**config.mk**
```make
export PLATFORM = ihp-sg13g2
export DESIGN_NAME = lm75a_temp_bcd
export DESIGN_NICKNAME = d
export VERILOG_FILES = /design/src/rtl/lm75a_temp_bcd.sv
export SDC_FILE = /design/constraint.sdc
export NUM_CORES = 1
export LEC_CHECK = 0
export ABC_AREA = 1
export CORE_MARGIN = 20
export CORE_UTILIZATION = 58
export CTS_CLUSTER_DIAMETER = 40
export DETAILED_ROUTE_END_ITERATION = 10
export DONT_BUFFER_PORTS = 1
export HOLD_SLACK_MARGIN = 0.1
export PLACE_DENSITY_LB_ADDON = 0.12
export SYNTH_ARGS = -nofsm -noshare
export SYNTH_HDL_FRONTEND = slang
export SYNTH_SLANG_ARGS = --single-unit
```
**constraint.sdc**
```tcl
create_clock -name clk -period 1.4 [get_ports clk]
set_input_delay 0.14 -clock clk [delete_from_list [all_inputs] [get_ports clk]]
set_output_delay 0.14 -clock clk [all_outputs]
set_load 0.05 [all_outputs]
```
**src/rtl/lm75a_temp_bcd.sv**
```systemverilog
// LM75A temperature word to sign + BCD digits.
// The raw word from the I2C read stage is only accepted after it has been
// stable for STABLE_CYCLES clocks. It is then converted with an iterative
// shift-add-3 (double-dabble) FSM into registered digits for the display driver.
module lm75a_temp_bcd #(
   parameter int STABLE_CYCLES = 4096,
   parameter int CNT_W         = 13
) (
   input  logic        clk,
   input  logic        rst_n,
   input  logic [15:0] data,
   output logic        sign,
   output logic [3:0]  bcd_hun,
   output logic [3:0]  bcd_ten,
   output logic [3:0]  bcd_one,
   output logic [11:0] bcd_frac,
   output logic        out_valid,
   output logic        busy
);

   typedef enum logic [1:0] {
      IDLE,
      LOAD,
      SHIFT,
      DONE
   } state_t;

   localparam logic [CNT_W-1:0] STABLE_MAX = CNT_W'(STABLE_CYCLES);

   state_t           state;
   logic [15:0]      data_q;
   logic [15:0]      last_conv;
   logic [10:0]      conv_word;
   logic             first_pend;
   logic [CNT_W-1:0] stable_cnt;
   logic [19:0]      shift_reg;
   logic [3:0]       bit_cnt;
   logic             trigger;
   logic [10:0]      load_mag;
   logic [10:0]      conv_mag;

   // Magnitude of an 11-bit two's complement value; -1024 maps to 1024.
   function automatic logic [10:0] magnitude(input logic [10:0] raw);
      return raw[10] ? (~raw + 11'd1) : raw;
   endfunction

   // One double-dabble step: add 3 to every BCD nibble >= 5, then shift left.
   function automatic logic [19:0] dd_step(input logic [19:0] s);
      logic [19:0] t;
      t = s;
      if (t[19:16] >= 4'd5) t[19:16] = t[19:16] + 4'd3;
      if (t[15:12] >= 4'd5) t[15:12] = t[15:12] + 4'd3;
      if (t[11:8]  >= 4'd5) t[11:8]  = t[11:8]  + 4'd3;
      return {t[18:0], 1'b0};
   endfunction

   // Eighths of a degree as three BCD fractional digits.
   function automatic logic [11:0] frac_bcd(input logic [2:0] code);
      logic [11:0] f;
      f = 12'h000;
      case (code)
         3'd0: f = 12'h000;
         3'd1: f = 12'h125;
         3'd2: f = 12'h250;
         3'd3: f = 12'h375;
         3'd4: f = 12'h500;
         3'd5: f = 12'h625;
         3'd6: f = 12'h750;
         3'd7: f = 12'h875;
         default: f = 12'h000;
      endcase
      return f;
   endfunction

   assign load_mag = magnitude(data_q[15:5]);
   assign conv_mag = magnitude(conv_word);
   assign trigger  = (state == IDLE) && (stable_cnt == STABLE_MAX) &&
                     ((data_q != last_conv) || first_pend);

   // Stability qualifier: count clocks the input word has held, saturating.
   always_ff @(posedge clk) begin
      if (!rst_n) begin
         data_q     <= 16'h0000;
         stable_cnt <= '0;
      end else begin
         data_q <= data;
         if (data != data_q)
            stable_cnt <= '0;
         else if (stable_cnt != STABLE_MAX)
            stable_cnt <= stable_cnt + 1'b1;
      end
   end

   // Conversion FSM: latch the qualified word, shift-add-3 eight times, publish digits.
   always_ff @(posedge clk) begin
      if (!rst_n) begin
         state      <= IDLE;
         busy       <= 1'b0;
         out_valid  <= 1'b0;
         sign       <= 1'b0;
         bcd_hun    <= 4'h0;
         bcd_ten    <= 4'h0;
         bcd_one    <= 4'h0;
         bcd_frac   <= 12'h000;
         last_conv  <= 16'h0000;
         conv_word  <= 11'h000;
         first_pend <= 1'b1;
         shift_reg  <= 20'h00000;
         bit_cnt    <= 4'h0;
      end else begin
         out_valid <= 1'b0;
         case (state)
            IDLE: begin
               if (trigger) begin
                  state <= LOAD;
                  busy  <= 1'b1;
               end
            end
            LOAD: begin
               conv_word  <= data_q[15:5];
               last_conv  <= data_q;
               first_pend <= 1'b0;
               shift_reg  <= {12'h000, load_mag[10:3]};
               bit_cnt    <= 4'd8;
               state      <= SHIFT;
            end
            SHIFT: begin
               shift_reg <= dd_step(shift_reg);
               bit_cnt   <= bit_cnt - 4'd1;
               if (bit_cnt == 4'd1)
                  state <= DONE;
            end
            DONE: begin
               bcd_hun   <= shift_reg[19:16];
               bcd_ten   <= shift_reg[15:12];
               bcd_one   <= shift_reg[11:8];
               bcd_frac  <= frac_bcd(conv_mag[2:0]);
               sign      <= conv_word[10] && (conv_mag != 11'd0);
               out_valid <= 1'b1;
               busy      <= 1'b0;
               state     <= IDLE;
            end
            default: begin
               state <= IDLE;
               busy  <= 1'b0;
            end
         endcase
      end
   end

endmodule
```
### Yosys cells after proc, flatten, opt, wreduce, memory -nomap -nowiden

Memories as Yosys holds them, arrays and structs flattened. A register that Yosys moved wholly into a read port is not among the register bits.
Index checks and enable logic that the tools add are counted.

| storage, ports and cells | value |
|---|---|
| register bits after elaboration | 110 |
| bits in read-only memories | 72 |
| bits of input ports | 18 |
| output and inout bits | 27 |
| memories | 1 |

Memory list:

| memory | depth | width | rd ports | clocked after Yosys merged registers in | wr ports | line | source |
|---|---|---|---|---|---|---|---|
| (name not given) | 8 | 9 | 1 | 1 | 0 | 61 | `case (code)` |

| operators by class | value |
|---|---|
| $add $sub $neg | 7 |
| magnitude comparators | 3 |
| equal/unequal tests | 10 |
| muxes and demuxes | 13 |
| bitwise gates (word level) | 3 |
| reductions and logical operators | 12 |

Operators with widths:

| cell | number |
|---|---|
| case mux 20 bit (2 select lines) | 1 |
| inequality test 16 bit | 2 |
| adder 11 x 1 -> 11 bit, second input constant | 2 |
| two-way mux 11 bit | 2 |
| NOT 11 bit | 2 |
| adder 13 x 1 -> 13 bit, second input constant | 1 |
| == test 13 bit, second input constant | 1 |
| inequality test 13 bit, second input constant | 1 |
| greater-or-equal comparator 4 x 3 -> 1 bit, second input constant | 3 |
| nonzero test 11 bit | 1 |
| adder 4 x 2 -> 4 bit, second input constant | 2 |
| two-way mux 4 bit | 2 |
| case mux 2 bit (4 select lines) | 1 |
| case mux 4 bit (2 select lines) | 1 |
| == test 2 bit, second input constant | 2 |
| == test 4 x 1 -> 1 bit, second input constant | 1 |
| two-way mux 2 bit | 2 |
| inequality test 2 bit, second input constant | 2 |
| AND reduction 2 bit | 2 |
| nonzero test 2 bit | 2 |
| subtractor 4 x 1 -> 4 bit, second input constant | 1 |
| adder 3 x 2 -> 3 bit, second input constant | 1 |
| logical AND 1 bit | 3 |
| two-way mux 3 bit | 1 |
| 8 further kinds | 9 |

### Depth between registers and ports, before layout

Gate-level depths: netlist of run 1.

| depth | value |
|---|---|
| word-level depth | 5 |
| depth in mapped cells | 12 |

### Least setup slack after synthesis of run 1

No wires, ideal clock.

| timing path | value |
|---|---|
| path type | flip-flop to flip-flop |
| from | register stable_cnt[0] |
| to | register stable_cnt[12] |
| setup time | 118 ps |
| data arrival time | 875 ps |
| data required time | 1282 ps |
| setup slack | 406 ps |
| stages on the path, launching flop included | 10 |
| buffers on the path | 0 |
| cells stage by stage | dfrbpq_1 nand2_2 inv_4 nand2_2 nor2_2 inv_2 nor4_2 nand2_1 xor2_1 nor2_2 |

| between the ends | value |
|---|---|
| longest elaborated chain between the ends | 1 |
| elaborated cells on any way between the ends | 2 |
| classes of those cells | 1 x add/sub; 1 x eq/ne |

Ends and longest elaborated chain:

| item | line | source |
|---|---|---|
| start, declared | 35 | `logic [CNT_W-1:0] stable_cnt;` |
| start signal, assigned | 90 | `stable_cnt <= stable_cnt + 1'b1;` |
| adder 13 x 1 -> 13 bit or inequality test 13 bit (tied branches) | 90, 89 |  |

Parallel ways exist; a longest one is shown, timed or not.
A chain may end at the register's enable or synchronous reset.

### Final worst setup path of run 1

| timing path | value |
|---|---|
| from | register data_q[8] |
| to | register stable_cnt[5] |

| between the ends | value |
|---|---|
| longest elaborated chain between the ends | 2 |

Ends and longest elaborated chain:

| item | line | source |
|---|---|---|
| start, declared | 31 | `logic [15:0] data_q;` |
| start signal, assigned | 86 | `data_q <= data;` |
| inequality test 16 bit | 87 | `if (data != data_q)` |
| OR reduction 2 bit (no line) | -- |  |

Every way passes these cells.

==> key figures, run 1 <==
Outcome
  • Status: finished, violations left
  • Failing checks: fanout limit

Timing
  • Number of max-fanout violations in the final report: 1
  • FMAX: 773 MHz
  • Setup TNS: 0 ns
  • Final Slew Violations: 0
  • Fin crit period: 1.29 ns
  • RSZ-0062 raised after global routing: no
  • Worst-Margin Slew: 0.419 ns
  • Final Hold Viols: 0
  • Final setup viols: 0
  • Slew margin rel.: 83.3%
  • Clock Skew: 0.0143 ns
  • Final Cycle Share: 92.5%

Worst setup path
  • Worst R2R Start: data_q[8]
  • Crit path buf inv count: 2
  • Crit path launch type: flip-flop
  • Slowest CP cell: dfrbpq_1
  • Worst-path cell chain: inv_4, nand2_1, o21ai_1, a221oi_1, nand4_1, nand2b_2, buf_1, nor3_1
  • WP data required: 1.61 ns
  • Worst Setup End Kind: flip-flop
  • Delay-heaviest family, CP: simple AND/OR/NAND/NOR gates
  • Crit path max fanout: 8
  • Crit Path Category: reg2reg
  • Slowest Stage Delay on Critical Path: 0.30 ns
  • Setup crit start: data_q[8]
  • WP data arrival: 1.50 ns

Logic synthesis
  • Ys Warns: 1
  • Sequential share of the synthesized area: 53.1%
  • Post-synthesis cell area: 8580 um^2
  • Instance count of the mapped netlist: 572
  • Mapped Avg Cell Area: 15.0 um^2
  • Synth Register Bits: 93
  • Distinct cells, synth: 34

Global route
  • Vias in the first global route: 3964
  • GRT Residual Overflow: 0
  • Largest net degree at the start of global routing: 26
  • First-pass GRT wire length: 24500 um
  • All-Layer GR Usage: 8.12%
  • Initial antenna violation count: 0

Power and ir drop
  • Flop pwr share: 67.6%
  • P_leak: 0.298 uW
  • Sw power: 794 uW
  • Sw frac: 14.8%
  • Logic pwr share: 4.0%
  • Total power: 5370 uW
  • Internal power: 4570 uW
  • Power per Cell Area: 524 nW/um^2
  • Power share of the clock group: 28.3%
  • Max IR drop VDD: 8.92 mV

Worst hold path
  • Worst hold start: data[1]
  • Worst Hold Class: in2reg

Floorplan
  • Initial Util: 60.3%
  • I/O pin total: 45
  • Die W: 162 um
  • Core area: 14200 um^2
  • Placement Rows: 31
  • Die height: 162 um
  • Die Area: 26100 um^2
  • # Taps: 0

Clocking
  • CTS clk-pin slew, worst paths: 0.04 ns
  • Root buffer cell: buf_4
  • Skew-Pair Late Insertion Delay: 0.35 ns
  • CTS tree: done
  • Clock Sink Count: 93
  • # H-tree levels: 4
  • CTS Buffer Depth: 2
  • CTS buffer count: 17
  • Post-CTS Setup Bufs: 0

Drt
  • Via Count: 3950
  • DR WL Metal3: 6470 um
  • Metal2 wire length: 7920 um
  • Drt total wl: 15100 um
  • Metal4 wire length: 653 um
  • WL per Instance: 20.8 um
  • Residual DRC: 0
  • Initial DRC count: 215
  • 1st-pass router iterations: 4
  • Vias/cell: 5.47
  • ANT nets after route: 0

Placed design
  • PortBufs: 0
  • DP HPWL: 10600 um
  • Placer Congestion: 0.507

Cells and area
  • FILL cells: 675
  • Nets: 739
  • Max reg flops: 20
  • Synth-to-Final Area Change: 19.4%
  • Share of cells above drive strength 1: 6.65%
  • Antenna diodes: 0
  • Layout Utilization: 72.0%

Run
  • Max Cap Viol: 0
==> synth_stat cells (all sizes together) <==
cell | n | area (um^2)
xnor2 | 9 | 131
nand3b | 2 | 25.4
xor2 | 8 | 116
nand3 | 21 | 191
nor3 | 20 | 196
buf | 28 | 274
nand2b | 6 | 59.9
and3 | 1 | 12.7
dfrbpq | 93 | 4560
o21ai | 41 | 372
nor2b | 4 | 36.3
a21o | 5 | 63.5
inv | 90 | 512
a22oi | 21 | 228
nor4 | 2 | 32.7
nand2 | 105 | 780
and2 | 3 | 29.0
tielo | 1 | 7.26
nand4 | 6 | 65.3
tiehi | 1 | 7.26
a21oi | 47 | 426
a221oi | 1 | 14.5
nor2 | 57 | 446
==> placed cells by master (no fill, tap or decap), types with 5 or more instances in the layout <==
| cell type | Yosys | final |
|---|---|---|
| nand2_1 | 100 | 100 |
| dfrbpq_1 | 93 | 93 |
| tiehi | 1 | 93 |
| inv_1 | 82 | 85 |
| nor2_1 | 48 | 47 |
| a21oi_1 | 47 | 47 |
| o21ai_1 | 41 | 41 |
| dlygate4sd3_1 | 0 | 41 |
| a22oi_1 | 21 | 21 |
| nand3_1 | 21 | 21 |
| buf_1 | 17 | 20 |
| nor3_1 | 18 | 18 |
| buf_8 | 2 | 16 |
| nor2_2 | 9 | 10 |
| xnor2_1 | 9 | 9 |
| xor2_1 | 8 | 8 |
| inv_2 | 6 | 6 |
| nand4_1 | 6 | 6 |
| a21o_1 | 5 | 5 |
| nand2b_1 | 5 | 5 |
| nand2_2 | 5 | 5 |
==> cell families after synthesis <==
group	share of synthesized area, %
AO/OA/AOI/OAI	12.9
XOR/XNOR	2.88
buffers and inverters	9.16
flip-flops	53.1
other	0.169
AND/OR/NAND/NOR	21.8
==> power groups by stage <==
stage	clock network, uW	registers [uW]	logic (uW)
global placement	0	3670	135
floorplan	0	3660	132
global route	1650	3630	240
CTS	1550	3630	204
finish	1520	3630	216
detailed placement	0	3670	136
==> cell type report <==
class	count	area (um^2)	share of cell area (%)
Clock buffer	17	392	3.83
Clock inverter	3	16.3	0.159
Inverter	90	512	4.99
Multi-Input combinational cell	359	3230	31.5
Sequential cell	93	4560	44.5
Tie cell	96	697	6.80
Timing Repair Buffer	64	842	8.22
==> tightest hold or removal path: cells and delay by family <==
family	cells	cell delay, ns
buffers and inverters	1	0.03
AND/OR/NAND/NOR	3	0.21
AO/OA/AOI/OAI	1	0.05
==> final timing paths <==
check / cells past startpoint / to / slack (ns)
max: 8 / stable_cnt[5] / 0.11
max reg2reg: 8 / stable_cnt[5] / 0.11
min: 5 / stable_cnt[12] / 0.12
min reg2reg: 1 / stable_cnt[0] / 0.29
==> per-stage QoR <==
| stage | std cells | worst slack (ns) | hold slack (ns) | instance area (um^2) |
|---|---|---|---|---|
| floorplan | 666 | 0.406 | 0.219 | 9260 |
| global placement | 660 | 0.163 | 0.221 | 9150 |
| detailed placement | 660 | 0.116 | 0.222 | 9150 |
| CTS | 721 | 0.0101 | 0.107 | 10200 |
| global route | 722 | 0.0316 | 0.104 | 10200 |
| finish | 722 | 0.106 | 0.118 | 10200 |
==> timing repair <==
item	4_1_cts	5_1_grt
hold buffers	41	0
endpoints found under the hold margin	46	0
resized for setup	0	2
endpoints found under the setup margin	0	3
==> routing by layer <==
layer | part of all wire (%) | track usage [%] | up-vias
Metal3 | 43 | 12.1 | 113
Metal4 | 4.3 | 0.0175 | 0
Metal5 | 0 | 0 | -
Metal2 | 53 | 21.5 | 1730
Metal1 | - | - | 2107
No activity file was read; power rests on OpenSTA's default activity.
==> run 2, diff against run 1 <==
RECOVER_POWER = 100   (was not set)
==> run 2 against run 1 <==
  * The flow still finishes with violations (fanout limit)
  * Global-route usage is the same
  * Register-to-register slack lost 0.03 ns
  * Via count grew 0.15%
  * Sequential share of layout area grew 0.15 points
  * Critical endpoint is now last_conv[1]
==> key figures, run 2 (synthesis results as in run 1) <==
Outcome
  • Status: finished, violations left (unchanged)
  • Failing checks: fanout limit (unchanged)

Timing
  • Setup TNS: 0 ns (unchanged)
  • Number of max-fanout violations in the final report: 1 (unchanged)
  • Fin crit period: 1.32 ns (was 1.29 ns)
  • FMAX: 757 MHz (was 773 MHz)
  • Hold WS: 0.123 ns (was 0.118 ns)
  • Worst-Margin Slew: 0.624 ns (was 0.419 ns)
  • Final Hold Viols: 0 (unchanged)
  • Final Slew Violations: 0 (unchanged)
  • Clock Skew: 0.0117 ns (was 0.0143 ns)
  • Final Cycle Share: 94.3% (was 92.5%)
  • Final setup viols: 0 (unchanged)
  • RSZ-0062 raised after global routing: no (unchanged)
  • Slew margin rel.: 75.1% (was 83.3%)

Drt
  • Drt total wl: 15100 um (about the same)
  • Via Count: 3956 (was 3950)
  • DR WL Metal3: 6470 um (about the same)
  • Vias/cell: 5.48 (was 5.47)
  • ANT nets after route: 0 (unchanged)
  • Initial DRC count: 213 (was 215)
  • Metal2 wire length: 7980 um (was 7920 um)
  • WL per Instance: 20.9 um (was 20.8 um)
  • Residual DRC: 0 (unchanged)
  • 1st-pass router iterations: 4 (unchanged)
  • Metal4 wire length: 631 um (was 653 um)

Cells and area
  • FILL cells: 680 (was 675)
  • Synth-to-Final Area Change: 19.0% (was 19.4%)
  • Commonest non-fill, non-tap cell in the layout: nand2_1 (unchanged)
  • Max reg flops: 20 (unchanged)
  • Antenna diodes: 0 (unchanged)
  • Commonest cells after routing, fill and taps aside: 100 x nand2_1, 93 x dfrbpq_1, 93 x tiehi (unchanged)
  • Nets: 739 (unchanged)
  • Share of cells above drive strength 1: 5.82% (was 6.65%)

Clocking
  • CTS Buffer Depth: 2 (unchanged)
  • Skew-Pair Late Insertion Delay: 0.34 ns (was 0.35 ns)
  • Clock Sink Count: 93 (unchanged)
  • # H-tree levels: 4 (unchanged)
  • Root buffer cell: buf_4 (unchanged)
  • CTS clk-pin slew, worst paths: 0.04 ns (about the same)
  • CTS tree: done (unchanged)
  • CTS buffer count: 17 (unchanged)

Floorplan
  • Placement Rows: 31 (unchanged)
  • Die W: 162 um (unchanged)
  • I/O pin total: 45 (unchanged)
  • Initial Util: 60.3% (unchanged)
  • # Taps: 0 (unchanged)
  • Die Area: 26100 um^2 (unchanged)
  • Core area: 14200 um^2 (unchanged)
  • Die height: 162 um (unchanged)

Power and ir drop
  • Max IR drop VDD: 8.90 mV (was 8.92 mV)
  • Power per Cell Area: 526 nW/um^2 (was 524 nW/um^2)
  • P_leak: 0.300 uW (was 0.298 uW)

Global route
  • First-pass GRT wire length: 24500 um (unchanged)
  • Vias in the first global route: 3964 (unchanged)
  • GRT Residual Overflow: 0 (unchanged)
  • All-Layer GR Usage: 8.12% (unchanged)
  • Largest net degree at the start of global routing: 26 (unchanged)
  • Initial antenna violation count: 0 (unchanged)

Worst setup path
  • Worst Setup End Kind: flip-flop (unchanged)
  • Crit Path Category: reg2reg (unchanged)
  • Crit path max fanout: 7 (was 8)
  • Crit path launch type: flip-flop (unchanged)
  • WP data required: 1.61 ns (about the same)
  • WP data arrival: 1.54 ns (was 1.50 ns)
  • R2R depth: 7 (was 8)

Run
  • Max Cap Viol: 0 (unchanged)

Placed design
  • PortBufs: 0 (unchanged)
  • DP HPWL: 10600 um (unchanged)
  • Placer Congestion: 0.507 (unchanged)

Worst hold path
  • Hold depth: 5 (unchanged)
  • Worst Hold Class: in2reg (unchanged)
## run 2: changes by cell type in the layout (fill, tap and decap cells not counted)
cell and delta:
nor4_1 +1, nor3_1 +2, nor2_1 +2, buf_2 -1, nor4_2 -1, nor2_2 -2
buf_1 +1, nor3_2 -2
## run 2: per-layer routing
metal   track usage (%)  up-vias  part of all wire, %
Metal5                0        -                    0
Metal3             12.1      112                   43
Metal2             21.5     1738                   53
Metal4           0.0175        0                  4.2
Metal1                -     2106                    -
## run 2: timing repair
item	CTS	global route
hold endpoints to repair	46	0
setup buffers	0	0
setup endpoints to repair	0	3
resized for setup	0	2
hold buffers	41	0
## run 2: layout make-up
| type | instances | area (um^2) | share of cell area, % |
|---|---|---|---|
| multi-input cells | 359 | 3200 | 31.3 |
| repair buffers | 64 | 840 | 8.23 |
| flip-flops and latches | 93 | 4560 | 44.6 |
| clock inverters | 3 | 16.3 | 0.160 |
| tie cells | 96 | 697 | 6.82 |
| inverters | 90 | 512 | 5.01 |
| clock buffers | 17 | 392 | 3.84 |
## run 2: path summary, 6_finish.rpt
| kind | from | end | slack (ns) |
|---|---|---|---|
| worst max-delay path | state[0] | last_conv[1] | 0.08 |
| worst min-delay path | data[1] | stable_cnt[12] | 0.12 |
| worst max register to register | state[0] | last_conv[1] | 0.08 |
| worst min register to register | stable_cnt[0] | stable_cnt[0] | 0.29 |
## run 2: critical path, stage by stage, from the launching register on
cell and delay (ns):
dfrbpq_1 0.21, inv_1 0.08, nor2_1 0.12, buf_2 0.15, buf_2 0.13, o21ai_1 0.06
dlygate4sd3_1 0.39, a21oi_1 0.07
## run 2: per-stage QoR
stage	power [uW]	instance area (um^2)	utilization, %	setup WS (ns)	std cells
3_5_place_dp	3800	9150	64.3	0.116	660
5_1_grt	5520	10200	71.7	0.0215	722
4_1_cts	5380	10200	71.9	0.0101	721
6_report	5370	10200	71.7	0.0794	722
3_3_place_gp	3800	9150	64.3	0.163	660
2_1_floorplan	3790	9260	-	0.406	666
## run 2: power by group
group,internal (uW),switching [uW]
registers,3610,20.9
clock network,869,652
logic,95.8,120
total,4570,793
==> run 3, diff against run 2 <==
ABC_AREA = 0   (was 1)
==> run 3 against run 2 <==
  * The run still ends with fanout limit unresolved
  * Largest cell class unchanged
  * Sequential cell count unchanged
  * Global-route usage is 0.12 points lower
  * Clock skew down 0.0051 ns
  * Largest power group unchanged
  * Non-clock buffer count grew 19
  * Hold slack improved by 0.076 ns
  * Clock power about the same
  * Register-to-register slack is essentially flat
  * Combinational power down 3%
  * Critical path type unchanged
  * Clock-buffer cell count unchanged
==> key figures, run 3 <==
Drt
  • Via Count: 3921 (was 3956)
  • Initial DRC count: 220 (was 213)
  • 1st-pass router iterations: 5 (was 4)
  • Residual DRC: 0 (unchanged)
  • Drt total wl: 15500 um (was 15100 um)
  • Vias/cell: 5.64 (was 5.48)
  • WL per Instance: 22.3 um (was 20.9 um)
  • ANT nets after route: 0 (unchanged)

Worst setup path
  • Crit path launch type: flip-flop (unchanged)
  • Slowest Stage Delay on Critical Path: 0.27 ns (was 0.39 ns)
  • Worst R2R Start: data_q[5] (was state[0])
  • Worst-path cell chain: xnor2_1, nand4_1, nor4_1, nand3_1, buf_2, nor2_1 (was inv_1, nor2_1, buf_2, buf_2, o21ai_1, dlygate4sd3_1, a21oi_1)
  • R2R depth: 6 (was 7)
  • Slowest CP cell: dfrbpq_1 (was dlygate4sd3_1)
  • Crit path buf inv count: 1 (was 4)
  • Crit Path Category: reg2reg (unchanged)
  • WP data required: 1.60 ns (was 1.61 ns)
  • Worst Setup End Kind: flip-flop (unchanged)
  • WP data arrival: 1.52 ns (was 1.54 ns)
  • Delay-heaviest family, CP: simple AND/OR/NAND/NOR gates (was buffers and inverters)
  • Crit path max fanout: 8 (was 7)
  • Flop2flop setup slack: 0.08 ns (about the same)
  • FF-to-FF End: stable_cnt[6] (was last_conv[1])

Timing
  • Final Slew Violations: 0 (unchanged)
  • Final worst slack: 0.0798 ns (was 0.0794 ns)
  • Slew margin rel.: 75.2% (was 75.1%)
  • Final Cycle Share: 94.3% (about the same)
  • RSZ-0062 raised after global routing: no (unchanged)
  • Final Hold Viols: 0 (unchanged)
  • FMAX: 757 MHz (about the same)
  • Clock Skew: 0.00661 ns (was 0.0117 ns)
  • Worst-Margin Slew: 0.622 ns (was 0.624 ns)
  • Setup TNS: 0 ns (unchanged)
  • Number of max-fanout violations in the final report: 1 (unchanged)
  • Final setup viols: 0 (unchanged)
  • Fin crit period: 1.32 ns (about the same)

Floorplan
  • Die Area: 27400 um^2 (was 26100 um^2)
  • I/O pin total: 45 (unchanged)
  • Die W: 165 um (was 162 um)
  • # Taps: 0 (unchanged)
  • Core area: 15200 um^2 (was 14200 um^2)
  • Die height: 165 um (was 162 um)
  • Initial Util: 60.3% (about the same)
  • Placement Rows: 32 (was 31)

Cells and area
  • Final Cell Area: 10400 um^2 (was 10200 um^2)
  • Synth-to-Final Area Change: 14.3% (was 19.0%)
  • Max reg flops: 20 (unchanged)
  • Share of cells above drive strength 1: 3.31% (was 5.82%)
  • Commonest cells after routing, fill and taps aside: 94 x nand2_1, 93 x dfrbpq_1, 93 x tiehi (was 100 x nand2_1, 93 x dfrbpq_1, 93 x tiehi)
  • Layout Utilization: 68.9% (was 71.7%)
  • FILL cells: 740 (was 680)
  • Antenna diodes: 0 (unchanged)
  • Commonest non-fill, non-tap cell in the layout: nand2_1 (unchanged)
  • Nets: 712 (was 739)

Logic synthesis
  • Ys flop type: dfrbpq_1 (unchanged)
  • Xor and xnor area share after synthesis: 8.90% (was 2.88%)
  • Distinct cells, synth: 37 (was 34)
  • Mapped Avg Cell Area: 16.5 um^2 (was 15.0 um^2)
  • Synth cell count leaders: 94 x nand2_1, 93 x dfrbpq_1, 57 x a21oi_1 (was 100 x nand2_1, 93 x dfrbpq_1, 82 x inv_1)
  • Sequential share of the synthesized area: 49.9% (was 53.1%)
  • Mux cell area share after synthesis: 1.19% (was 0%)
  • Post-synthesis compound-gate area fraction: 11.5% (was 12.9%)
  • Instance count of the mapped netlist: 555 (was 572)
  • Count leader, synth: nand2_1 (unchanged)
  • Ys Warns: 1 (unchanged)
  • Largest cells by area after synthesis: dfrbpq_1 50%, nand2_1 7.5%, a21oi_1 5.7% (was dfrbpq_1 53%, nand2_1 8.5%, inv_1 5.2%)
  • Post-synth top area cell: dfrbpq_1 (unchanged)
  • Post-synthesis simple-gate area fraction: 20.7% (was 21.8%)
  • Post-synthesis cell area: 9130 um^2 (was 8580 um^2)
  • Synth Register Bits: 93 (unchanged)
  • Post-synth top area share: 49.9% (was 53.1%)
  • Largest family of logic cells by synthesized area: simple AND/OR/NAND/NOR gates (unchanged)

Clocking
  • CTS Buffer Depth: 2 (unchanged)
  • CTS tree: done (unchanged)
  • Root buffer cell: buf_4 (unchanged)
  • Skew-Pair Late Insertion Delay: 0.33 ns (was 0.34 ns)
  • Clock Sink Count: 93 (unchanged)
  • CTS clk-pin slew, worst paths: 0.04 ns (about the same)
  • CTS buffer count: 17 (unchanged)
  • # H-tree levels: 4 (unchanged)
  • Post-CTS Resized: 0 (unchanged)

Worst hold path
  • Worst Hold Class: in2reg (unchanged)
  • Hold depth: 6 (was 5)
  • Worst hold endpoint: stable_cnt[0] (was stable_cnt[12])
  • Worst hold start: data[9] (was data[1])

Placed design
  • Dpl cell area: 9540 um^2 (was 9150 um^2)
  • Placer Congestion: 0.489 (was 0.507)
  • Worst Setup Slack post-DPL: 0.101 ns (was 0.116 ns)
  • PortBufs: 0 (unchanged)
  • DP HPWL: 11500 um (was 10600 um)

Global route
  • Vias in the first global route: 4004 (was 3964)
  • All-Layer GR Usage: 7.99% (was 8.12%)
  • Largest net degree at the start of global routing: 18 (was 26)
  • GRT Residual Overflow: 0 (unchanged)
  • Initial antenna violation count: 0 (unchanged)
  • First-pass GRT wire length: 25100 um (was 24500 um)

Power and ir drop
  • Total power: 5360 uW (was 5370 uW)
  • Power per Cell Area: 514 nW/um^2 (was 526 nW/um^2)
  • Max IR drop VDD: 5.31 mV (was 8.90 mV)
  • P_leak: 0.346 uW (was 0.300 uW)

Outcome
  • Status: finished, violations left (unchanged)
  • Failing checks: fanout limit (unchanged)

Run
  • Max Cap Viol: 0 (unchanged)
==> run 3: cell count changes in the layout (fill, tap and decap cells not counted), moves of 8 or more <==
cell / before / now
dlygate4sd3_1: 41 / 33
inv_1: 85 / 13
a21oi_1: 47 / 57
xor2_1: 8 / 29
and2_1: 2 / 22
a22oi_1: 21 / 12
buf_1: 21 / 48
o21ai_1: 41 / 31
nor3_1: 20 / 12
xnor2_1: 9 / 27
nor2_1: 49 / 41
==> run 3: area by class of cell <==
class | instances | area, um^2 | share of cell area, %
clock buffers | 17 | 392 | 3.75
clock inverters | 3 | 16.3 | 0.156
inverters | 10 | 54.4 | 0.521
multi-input cells | 393 | 3820 | 36.6
flip-flops and latches | 93 | 4560 | 43.6
tie cells | 96 | 697 | 6.67
repair buffers | 83 | 905 | 8.67
==> run 3: per-stage QoR <==
| step | instances | hold slack (ns) |
|---|---|---|
| 2_1_floorplan | 649 | 0.227 |
| 3_3_place_gp | 641 | 0.228 |
| 3_5_place_dp | 641 | 0.228 |
| 4_1_cts | 694 | 0.114 |
| 5_1_grt | 695 | 0.200 |
| 6_report | 695 | 0.199 |
==> run 3: worst max-delay path by stage <==
stage	cells after the start	to	slack [ns]	start
6_report	6	stable_cnt[6]	0.08	data_q[5]
5_1_grt	6	stable_cnt[6]	0.01	data_q[5]
4_1_cts	6	stable_cnt[6]	0.07	data_q[5]
3_5_place_dp	6	stable_cnt[6]	0.10	data_q[5]
3_3_place_gp	6	stable_cnt[10]	0.16	data_q[5]
2_1_floorplan	7	stable_cnt[12]	0.32	stable_cnt[0]
==> run 3: logic make-up (layout without fill, tap and decap cells) <==
logic type,after synthesis,in the layout
compound gates,109,109
xor+xnor,56,56
buf+inv,67,113
flops,93,93
mux,6,6
other cells,2,96
simple gates,222,222
==> run 3: power by group <==
group          internal, uW  switching [uW]
logic                   103             108
registers              3610            20.5
clock network           867             658
total                  4580             787
==> run 3: worst register-to-register path, delay by kind of cell, from the launching register on <==
family,cells,stage delay [ns]
buffers and inverters,1,0.17
DFF,1,0.27
xor gates and xnor gates,1,0.13
and+or+nand+nor,4,0.62
==> run 3: timing repair <==
item / 4_1_cts / 5_1_grt
endpoints found under the hold margin: 26 / 0
setup buffers: 0 / 1
hold buffers: 33 / 0
endpoints found under the setup margin: 0 / 2
==> run 3: layer usage <==
layer,vias to the layer above,GRT usage [%],wire length [um]
Metal4,5,0.151,684
Metal3,127,11.9,6180
Metal1,2096,-,-
Metal2,1693,21.0,8610
Metal5,-,0,21
